`src/rtl/simon_96144_out_buffer.sv`:
```
// Output buffer for the SIMON 96/144 core: captures finished blocks into a FIFO
// and streams each one out as W-bit words, most significant first.
module simon_96144_out_buffer #(
  parameter int unsigned N     = 48,
  parameter int unsigned DEPTH = 4,
  parameter int unsigned W     = 16,
  localparam int unsigned CW   = $clog2(DEPTH + 1)
) (
  input  logic                clk,
  input  logic                R,
  input  logic                doneData,
  input  logic [1:0][N-1:0]   outData,
  output logic                readData,
  output logic [W-1:0]        outWord,
  output logic                outValid,
  input  logic                outReady,
  output logic                outLast,
  output logic [CW-1:0]       count,
  output logic                full,
  output logic                empty
);

  localparam int unsigned BW  = 2 * N;
  localparam int unsigned WPB = BW / W;
  localparam int unsigned PW  = (DEPTH > 1) ? $clog2(DEPTH) : 1;
  localparam int unsigned IW  = (WPB > 1) ? $clog2(WPB) : 1;

  typedef enum logic [0:0] {StIdle, StAck} cap_state_e;

  cap_state_e      st_q, st_d;
  logic            read_data_q, read_data_d;
  logic [PW-1:0]   wr_ptr_q, wr_ptr_d;
  logic [PW-1:0]   rd_ptr_q, rd_ptr_d;
  logic [CW-1:0]   count_q, count_d;
  logic [IW-1:0]   idx_q, idx_d;
  logic [BW-1:0]   mem_q [DEPTH];
  logic [BW-1:0]   head;
  logic            push, pop, xfer;

  assign full     = (count_q == CW'(DEPTH));
  assign empty    = (count_q == '0);
  assign count    = count_q;
  assign readData = read_data_q;
  assign outValid = !empty;
  assign outLast  = outValid && (idx_q == IW'(WPB - 1));
  assign head     = mem_q[rd_ptr_q];

  // Word select over constant slices keeps the mux free of variable part-selects.
  always_comb begin
    outWord = '0;
    if (!empty) begin
      for (int i = 0; i < int'(WPB); i++) begin
        if (idx_q == IW'(i)) outWord = head[(int'(WPB) - 1 - i) * int'(W) +: W];
      end
    end
  end

  // Capture FSM: one write per doneData assertion, gated by registered full.
  always_comb begin
    st_d        = st_q;
    read_data_d = read_data_q;
    push        = 1'b0;
    unique case (st_q)
      StIdle: begin
        if (doneData && !full) begin
          push        = 1'b1;
          read_data_d = 1'b1;
          st_d        = StAck;
        end
      end
      StAck: begin
        if (!doneData) begin
          read_data_d = 1'b0;
          st_d        = StIdle;
        end
      end
      default: st_d = StIdle;
    endcase
  end

  always_comb begin
    xfer     = outValid && outReady;
    pop      = xfer && (idx_q == IW'(WPB - 1));
    idx_d    = idx_q;
    if (xfer) idx_d = pop ? '0 : idx_q + IW'(1);
    wr_ptr_d = push ? wr_ptr_q + PW'(1) : wr_ptr_q;
    rd_ptr_d = pop ? rd_ptr_q + PW'(1) : rd_ptr_q;
    count_d  = count_q + CW'(push) - CW'(pop);
  end

  always_ff @(posedge clk) begin
    if (R) begin
      st_q        <= StIdle;
      read_data_q <= 1'b0;
      wr_ptr_q    <= '0;
      rd_ptr_q    <= '0;
      count_q     <= '0;
      idx_q       <= '0;
    end else begin
      st_q        <= st_d;
      read_data_q <= read_data_d;
      wr_ptr_q    <= wr_ptr_d;
      rd_ptr_q    <= rd_ptr_d;
      count_q     <= count_d;
      idx_q       <= idx_d;
    end
  end

  // Storage needs no reset; count alone says which entries are live.
  always_ff @(posedge clk) begin
    if (push) mem_q[wr_ptr_q] <= outData;
  end

endmodule

```
`config.mk`:
```
export PLATFORM = asap7
export DESIGN_NAME = simon_96144_out_buffer
export DESIGN_NICKNAME = d
export VERILOG_FILES = /design/src/rtl/simon_96144_out_buffer.sv
export SDC_FILE = /design/constraint.sdc
export NUM_CORES = 1
export LEC_CHECK = 0
export ABC_AREA = 1
export BUFFER_PORTS_ARGS = -buffer_cell BUFx2_ASAP7_75t_R
export CORE_MARGIN = 0.75
export CORE_UTILIZATION = 66
export CORNER = BC
export DETAILED_ROUTE_END_ITERATION = 10
export GPL_TIMING_DRIVEN = 0
export PLACE_DENSITY = 0.95
export SKIP_CTS_REPAIR_TIMING = 1
export SYNTH_ARGS = -nofsm -noshare
export SYNTH_HDL_FRONTEND = slang
export SYNTH_SLANG_ARGS = --single-unit
```
`constraint.sdc`:
```
# times in ps, capacitances in fF
create_clock -name clk -period 550 [get_ports clk]
set_input_delay 27.5 -clock clk [delete_from_list [all_inputs] [get_ports clk]]
set_output_delay 27.5 -clock clk [all_outputs]
set_load 1 [all_outputs]
```
`asap7_excerpts/config.mk`:
```
# From asap7/config.mk (excerpt)
# The design's config.mk overrides what is set with ?=.
export DONT_USE_CELLS          = *x1p*_ASAP7* *xp*_ASAP7*
export DONT_USE_CELLS          += SDF* ICG*
export PLACE_DENSITY ?= 0.60
export MIN_ROUTING_LAYER       ?= M2
export MIN_CLK_ROUTING_LAYER   ?= M4
export MAX_ROUTING_LAYER       ?= M7
```
`asap7_excerpts/tech.lef`:
```
# From asap7/lef/asap7_tech_1x_201209.lef (excerpt)
LAYER M1
  TYPE ROUTING ;
  DIRECTION VERTICAL ;
  PITCH 0.036 ;
  WIDTH 0.018 ;
END M1
LAYER M2
  TYPE ROUTING ;
  DIRECTION HORIZONTAL ;
  WIDTH 0.018 ;
  PITCH 0.045 0.036 ;
END M2
LAYER M3
  TYPE ROUTING ;
  DIRECTION VERTICAL ;
  PITCH 0.036 ;
  WIDTH 0.018 ;
END M3
LAYER M4
  TYPE ROUTING ;
  DIRECTION HORIZONTAL ;
  PITCH 0.048 ;
  WIDTH 0.024 ;
END M4
LAYER M5
  TYPE ROUTING ;
  DIRECTION VERTICAL ;
  PITCH 0.048 ;
  WIDTH 0.024 ;
END M5
LAYER M6
  TYPE ROUTING ;
  DIRECTION HORIZONTAL ;
  PITCH 0.064 ;
  WIDTH 0.032 ;
END M6
LAYER M7
  TYPE ROUTING ;
  DIRECTION VERTICAL ;
  PITCH 0.064 ;
  WIDTH 0.032 ;
  TYPE ROUTING ;
  DIRECTION VERTICAL ;
END M7
# From asap7/lef/asap7sc7p5t_28_R_1x_220121a.lef (excerpt)
SITE asap7sc7p5t
  CLASS CORE ;
  SIZE 0.054 BY 0.270 ;
END asap7sc7p5t
```
`asap7_excerpts/setRC.tcl`:
```
# From asap7/setRC.tcl (excerpt)
# kohm/um and fF/um, for estimates until the routed wires are extracted.
set_layer_rc -layer M2 -resistance 4.62311E-02 -capacitance 1.84542E-01
set_layer_rc -layer M3 -resistance 3.63251E-02 -capacitance 1.53955E-01
set_layer_rc -layer M4 -resistance 2.03083E-02 -capacitance 1.89434E-01
set_layer_rc -layer M5 -resistance 1.93005E-02 -capacitance 1.71593E-01
set_layer_rc -layer M6 -resistance 1.18619E-02 -capacitance 1.76146E-01
set_layer_rc -layer M7 -resistance 1.25311E-02 -capacitance 1.47030E-01
set_wire_rc -signal -resistance 3.23151E-02 -capacitance 1.73323E-01
set_wire_rc -clock -resistance 5.13971E-02 -capacitance 1.44549E-01
```
`asap7_excerpts/cells.lib`:
```
/* Parts of the Liberty data used for synthesis and timing (excerpt, values as in the source).
   Cells: for some kinds of gate, the type with the most instances after synthesis. It also covers
   part of the worst setup path after synthesis. Delay tables are given for some arcs of that path.
   Where several tables fit an arc's edges, the slowest sets its delay; tables that set no delay on
   this path are left out. All files have the units and conditions of the first. Other cells,
   attributes and tables are omitted. */
/* asap7/lib/NLDM/asap7sc7p5t_AO_RVT_FF_nldm_211120.lib.gz */
library (asap7sc7p5t_AO_RVT_FF_nldm_211120) {
  delay_model : table_lookup;
  capacitive_load_unit (1,ff);
  leakage_power_unit : "1pW";
  time_unit : "1ps";
  voltage_unit : "1V";
  input_threshold_pct_fall : 50;
  input_threshold_pct_rise : 50;
  nom_temperature : 0;
  nom_voltage : 0.77;
  output_threshold_pct_fall : 50;
  output_threshold_pct_rise : 50;
  slew_lower_threshold_pct_fall : 10;
  slew_lower_threshold_pct_rise : 10;
  slew_upper_threshold_pct_fall : 90;
  slew_upper_threshold_pct_rise : 90;
  operating_conditions (PVT_0P77V_0C) {
    process : 1;
    temperature : 0;
    voltage : 0.77;
  }
  cell (AOI21x1_ASAP7_75t_R) {
    area : 0.11664;
    leakage_power () {
      value : 80.7926;
    }
    pin (Y) {
      direction : output;
      function : "(!A1 * !B) + (!A2 * !B)";
    }
    pin (A1) {
      direction : input;
      capacitance : 1.23979;
    }
    pin (A2) {
      direction : input;
      capacitance : 1.08977;
    }
    pin (B) {
      direction : input;
      capacitance : 1.24162;
    }
  }
}
/* asap7/lib/NLDM/asap7sc7p5t_INVBUF_RVT_FF_nldm_220122.lib.gz */
library (asap7sc7p5t_INVBUF_RVT_FF_nldm_211120) {
  cell (INVx1_ASAP7_75t_R) {
    area : 0.04374;
    leakage_power () {
      value : 32.6162;
    }
    pin (Y) {
      direction : output;
      function : "!A";
    }
    pin (A) {
      direction : input;
      capacitance : 0.683716;
    }
  }
}
/* asap7/lib/NLDM/asap7sc7p5t_OA_RVT_FF_nldm_211120.lib.gz */
library (asap7sc7p5t_OA_RVT_FF_nldm_211120) {
  lu_table_template (delay_template_7x7_x1) {
    variable_1 : input_net_transition;
    variable_2 : total_output_net_capacitance;
  }
  cell (OA21x2_ASAP7_75t_R) {
    area : 0.10206;
    pin (Y) {
      direction : output;
      function : "(A1 * B) + (A2 * B)";
      timing () {
        related_pin : "B";
        timing_sense : positive_unate;
        timing_type : combinational;
        when : "(A1 * !A2)";
        cell_rise (delay_template_7x7_x1) {
          index_1 ("5, 10, 20, 40, 80, 160, 320");
          index_2 ("1.44, 2.88, 5.76, 11.52, 23.04, 46.08, 92.16");
          values ( \
            "16.2206, 18.7715, 23.1502, 31.1067, 46.4611, 76.8978, 137.659", \
            "17.1387, 19.688, 24.067, 32.0298, 47.3849, 77.8255, 138.587", \
            "18.9316, 21.4773, 25.8598, 33.8223, 49.1643, 79.6105, 140.368", \
            "21.713, 24.3251, 28.7729, 36.8195, 52.1936, 82.6403, 143.418", \
            "25.7161, 28.3808, 32.8934, 40.9589, 56.4464, 86.9932, 147.727", \
            "31.0501, 33.8855, 38.5195, 46.6284, 62.1785, 92.6434, 153.608", \
            "37.5161, 40.666, 45.6937, 54.1401, 69.7116, 100.244, 161.192" \
          );
        }
      }
    }
    pin (A1) {
      direction : input;
      capacitance : 0.618357;
    }
    pin (A2) {
      direction : input;
      capacitance : 0.64849;
    }
    pin (B) {
      direction : input;
      capacitance : 0.636321;
    }
  }
  cell (OAI21x1_ASAP7_75t_R) {
    area : 0.11664;
    leakage_power () {
      value : 91.5746;
    }
    pin (Y) {
      direction : output;
      function : "(!A1 * !A2) + (!B)";
    }
    pin (A1) {
      direction : input;
      capacitance : 1.23921;
    }
    pin (A2) {
      direction : input;
      capacitance : 1.07892;
    }
    pin (B) {
      direction : input;
      capacitance : 1.37889;
    }
  }
}
/* asap7/lib/NLDM/asap7sc7p5t_SIMPLE_RVT_FF_nldm_211120.lib.gz */
library (asap7sc7p5t_SIMPLE_RVT_FF_nldm_250407) {
  lu_table_template (delay_template_7x7) {
    variable_1 : input_net_transition;
    variable_2 : total_output_net_capacitance;
  }
  cell (NAND2x1_ASAP7_75t_R) {
    area : 0.08748;
    cell_leakage_power : 73.0228;
    leakage_power () {
      value : 73.0228;
    }
    pin (Y) {
      direction : output;
      function : "(!A) + (!B)";
    }
    pin (A) {
      direction : input;
      capacitance : 1.07898;
    }
    pin (B) {
      direction : input;
      capacitance : 1.08055;
    }
  }
  cell (NOR2x1_ASAP7_75t_R) {
    area : 0.08748;
    pin (Y) {
      direction : output;
      function : "(!A * !B)";
      timing () {
        related_pin : "B";
        timing_sense : negative_unate;
        timing_type : combinational;
        cell_fall (delay_template_7x7) {
          index_1 ("5, 10, 20, 40, 80, 160, 320");
          index_2 ("0.72, 1.44, 2.88, 5.76, 11.52, 23.04, 46.08");
          values ( \
            "5.76459, 7.58798, 11.061, 17.8188, 31.1867, 57.8425, 111.108", \
            "7.09374, 9.07232, 12.5792, 19.3799, 32.7821, 59.4597, 112.744", \
            "8.81029, 11.4265, 15.6103, 22.5113, 35.9617, 62.696, 115.993", \
            "11.1162, 14.5169, 20.0074, 28.5541, 42.3803, 69.1332, 122.453", \
            "14.1667, 18.6409, 25.8586, 37.1815, 54.4579, 82.1005, 135.469", \
            "18.2503, 24.149, 33.5791, 48.4299, 71.3225, 106.142, 161.47", \
            "23.5388, 31.4111, 43.8414, 63.4648, 93.5587, 139.744, 209.659" \
          );
        }
      }
    }
    pin (A) {
      direction : input;
      capacitance : 1.08944;
    }
    pin (B) {
      direction : input;
      capacitance : 1.10419;
    }
  }
}
/* asap7/lib/NLDM/asap7sc7p5t_SEQ_RVT_FF_nldm_220123.lib */
library (asap7sc7p5t_SEQ_RVT_FF_nldm_220123) {
  cell (DFFHQNx1_ASAP7_75t_R) {
    area : 0.2916;
    leakage_power () {
      value : 150.698;
    }
    pin (QN) {
      direction : output;
      function : "IQN";
    }
    pin (CLK) {
      direction : input;
      capacitance : 0.52201;
    }
    pin (D) {
      direction : input;
      capacitance : 0.62135;
    }
    ff (IQN,IQNN) {
      clocked_on : "CLK";
      next_state : "!D";
    }
  }
}
```
## The excerpt's cells in the synthesized netlist

Cells by type:

| library cell | number | area of all instances (sq um) |
|---|---|---|
| DFFHQNx1 | 398 | 116.057 |
| NAND2x1 | 391 | 34.205 |
| OAI21x1 | 372 | 43.390 |
| INVx1 | 350 | 15.309 |
| OA21x2 | 245 | 25.005 |
| AOI21x1 | 129 | 15.047 |
| NOR2x1 | 104 | 9.098 |
| other types (19) | 459 | 47.254 |
| all cells | 2448 | 305.364 |

## Slew, load and delay along the worst setup path after synthesis

OpenSTA, ideal clock, no wires.

| start of the path | value |
|---|---|
| path type | reg2reg |
| launch clock arrival | 0.0 ps |

Arcs:

| library cell | timing arc | edge in and out | input slew (ps) | load (fF) | arc delay (ps) | arrival at the output (ps) |
|---|---|---|---|---|---|---|
| DFFHQNx1 | CLK -> QN | rise -> fall | 0.0 | 3.66 | 42.4 | 42.4 |
| INVx1 | A -> Y | fall -> rise | 28.4 | 4.22 | 22.2 | 64.6 |
| NOR2x1 | B -> Y | rise -> fall | 30.6 | 2.22 | 15.7 | 80.3 |
| NAND2x2 | B -> Y | fall -> rise | 18.3 | 11.26 | 24.3 | 104.6 |
| NOR2x1 | A -> Y | rise -> fall | 40.1 | 3.26 | 22.9 | 127.5 |
| NAND2x1 | B -> Y | fall -> rise | 27.1 | 1.76 | 15.4 | 143.0 |
| NAND2x1 | B -> Y | rise -> fall | 17.9 | 2.71 | 12.8 | 155.8 |
| NAND2x1 | B -> Y | fall -> rise | 17.2 | 2.24 | 14.4 | 170.2 |
| FAx1 | B -> CON | rise -> fall | 21.7 | 1.66 | 20.9 | 191.1 |
| NAND2x1 | A -> Y | fall -> rise | 27.4 | 0.57 | 13.3 | 204.4 |
| AND2x2 | A -> Y | rise -> rise | 13.5 | 0.64 | 14.9 | 219.3 |
| OA21x2 | B -> Y | rise -> rise | 7.1 | 0.62 | 15.2 | 234.4 |

| at the end point | value |
|---|---|
| arrival time | 234.4 ps |
| required time | 534.9 ps |
| slack | 300.5 ps |

==> results_dict.tcl <==
set metrics [dict create \
    outcome "finished clean" \
    r2r_setup_slack_ps 277 \
    first_global_vias 19700 \
    async_flop_share 0 \
    grt_use_total 0.153 \
    postRouteAntennaNets 0 \
    yosys-top-cells-area "DFFHQNx1, OAI21x1, NAND2x1" \
    final_core_util 0.777 \
    start_util 0.666 \
    cp_cell_sequence "INVx1 > AND3x1 > BUFx2 > BUFx3 > OAI21x1 > NAND2x1 > NOR2x1 > AOI21x1 > BUFx2" \
    gp_congestion 0.633 \
    die_w_um 23.0 \
    grt_pass1_wl_um 10300 \
    leakage_nw 233 \
    hold_end "mem_q[3][47]" \
    start_kind "flip-flop" \
    synth.largest_area_cell "DFFHQNx1" \
    h-tree-depth 1 \
    max-cap-violations 0 \
    crit_path_max_fanout 10 \
    first_iter_violations 352 \
    drv_slew 0 \
    rr_startpoint "idx_q[1]" \
    dp_hpwl_um 4990 \
    synth_ff_type "DFFHQNx1" \
    die_y_um 23.0 \
    report.power.total_mw 4.46 \
    num_rows 79 \
    coreArea_um2 458 \
    vdd_drop_max_mv 5.91 \
    syn_area_um2 305 \
    final_area_um2 356 \
    holdCritStartpoint "outData[47]" \
    synth_cells 2448 \
    wl_m2_um 2310 \
    setup_viol 0 \
    avgViaCountPerCell 7.32 \
    cts_tree "done" \
    synth_most_common_cell "DFFHQNx1" \
    yosysUniqueCellTypes 26 \
    path_common_cell "BUFx2" \
    synth-adder-area-share 0.000668 \
    route.detailed.drc 0 \
    clock_skew_ps 8.15 \
    dr.pass1.iters 4 \
    min_period_ps 343 \
    max_stage_delay_ps 49 \
    worst_pin_slew_ps 59.7 \
    yosys.area_share.simple 0.221 \
    syn-num-nets 2549 \
    r2r_end "count[2]" \
    cts_buffers 21 \
    drive_gt1_frac 0.391 \
    required_ps 523 \
    wl_m4_um 1040 \
    num_antenna_cells 0 \
    cts_buffer_depth 3 \
    ys.warnings.count 1 \
    synth_top_area_share 0.380 \
    finalWirelength_um 7460 \
    rsz0062_at_grt "false" \
    synth_comb_area_leader "compound AO/OA/AOI/OAI gates" \
    power.density_nw_per_um2 12500 \
    synth.avg_cell_area_um2 0.125 \
    fin_crit_sh 0.623 \
    fin_setup_tns_ps 0 \
    grt_max_degree 26 \
    clk_latency_ps 72 \
    yosys_register_bits 398 \
    maxSlewHeadroom 0.813 \
    synth_xor_area_frac 0.00105 \
    hold_viol_final 0 \
    ios 124 \
    critPathSlowestCell "DFFHQNx1" \
    top_layer "M7" \
    root_buffer "BUFx8" \
    clock-sinks 398 \
    hold_path_class "input pin to flip-flop" \
    placed_area_um2 319 \
    arrival_ps 315 \
    r2r_cells 11 \
    min_path_cells 4 \
    dieArea_um2 529 \
    clk_pin_slew_ps 14 \
    gr-total-overflow 0 \
    wl_per_cell_um 2.36 \
    nets 3087 \
    wl_m3_um 3870 \
    via_count 23100 \
    synth_compound_area_frac 0.293 \
    fmax_mhz 2920 \
    synth_common_cells "DFFHQNx1, NAND2x1, OAI21x1" \
    io_buffers 123 \
    end_kind "output port" \
    yosysSeqAreaShare 0.380 \
    syn2layout_area_growth_pct 16.6 \
    worstSetupPathType "flip-flop to output port" \
]
-- critical path: cells and delay by family (launching register included) --
kind / cells / cell delay, ps
flip-flops: 1 / 49
AND/OR/NAND/NOR: 3 / 59
buffers and inverters: 4 / 101
AO/OA/AOI/OAI: 2 / 28
-- power by group --
group          switching [mW]  internal [mW]  total [mW]  leakage, nW
clock                   0.395          0.408       0.803         8.18
combinational           0.818          0.820        1.64          167
sequential              0.222           1.80        2.02         58.1
total                    1.44           3.02        4.46          233
-- worst max-delay path by stage --
stage                   start          end  slack, ps  cells after the start
floorplan            idx_q[1]     count[2]        300                     11
detailed placement   idx_q[1]     count[2]        282                     11
finish               idx_q[1]   outWord[6]        207                      9
global placement     idx_q[1]     count[2]        287                     11
global route        flip-flop  outWord[11]        202                     10
CTS                  idx_q[1]   outWord[6]        213                      9
-- logic make-up after synthesis --
| group | count (synthesis) |
|---|---|
| AO/OA/AOI/OAI | 814 |
| AND/OR/NAND/NOR | 713 |
| buffers and inverters | 520 |
| flip-flops | 398 |
| XOR/XNOR | 2 |
| adder cells (fa/ha/maj) | 1 |
-- metal layers --
metal	GRT usage	vias to the layer above
M1	-	8740
M2	0.344	12200
M3	0.328	1901
M4	0.0369	230
M5	0.0309	4
M6	0	2
M7	0	-
-- through the flow --
step / cells / worst slack (ps) / hold WS, ps
floorplan: 2448 / 300 / 27.5
global placement: 2729 / 287 / 42.7
detailed placement: 2729 / 282 / 43.0
CTS: 2765 / 213 / -32.9
global route: 3157 / 202 / 0.815
finish: 3157 / 207 / 2.52
-- flip-flops by register name (all words and copies together), names as in the netlist, named ones only --
signal / cells
count: 3
idx_q: 3
mem_q: 384
rd_ptr_q: 2
readData: 1
st_q: 1
wr_ptr_q: 2
-- cells in the final DEF (no fill, tap or decap), types with 2 or more instances in the layout --
cell        n
AND2x2     68
INVx2       2
BUFx12f    10
NOR2x2      3
OAI21x1   372
AND3x1     10
BUFx2     609
BUFx6f     11
INVx1     350
BUFx16f    18
NAND2x1   391
AO21x1     68
NAND2x2    84
OA21x2    245
DFFHQNx1  398
BUFx3      32
BUFx8       3
AOI21x1   129
OR4x1       3
BUFx4f     28
BUFx5       3
NOR2x1    104
OR2x2      48
-- layout make-up --
cell class / count / area [µm²]
buffer: 168 / 16.4
clock buffer: 33 / 8.05
clock inverter: 3 / 0.598
fill: 1770 / 102
inverter: 352 / 15.4
multi-input combinational: 1530 / 157
sequential: 398 / 116
tap: 158 / 4.61
timing repair buffer: 515 / 37.5
No activity file was read; power rests on OpenSTA's default activity.
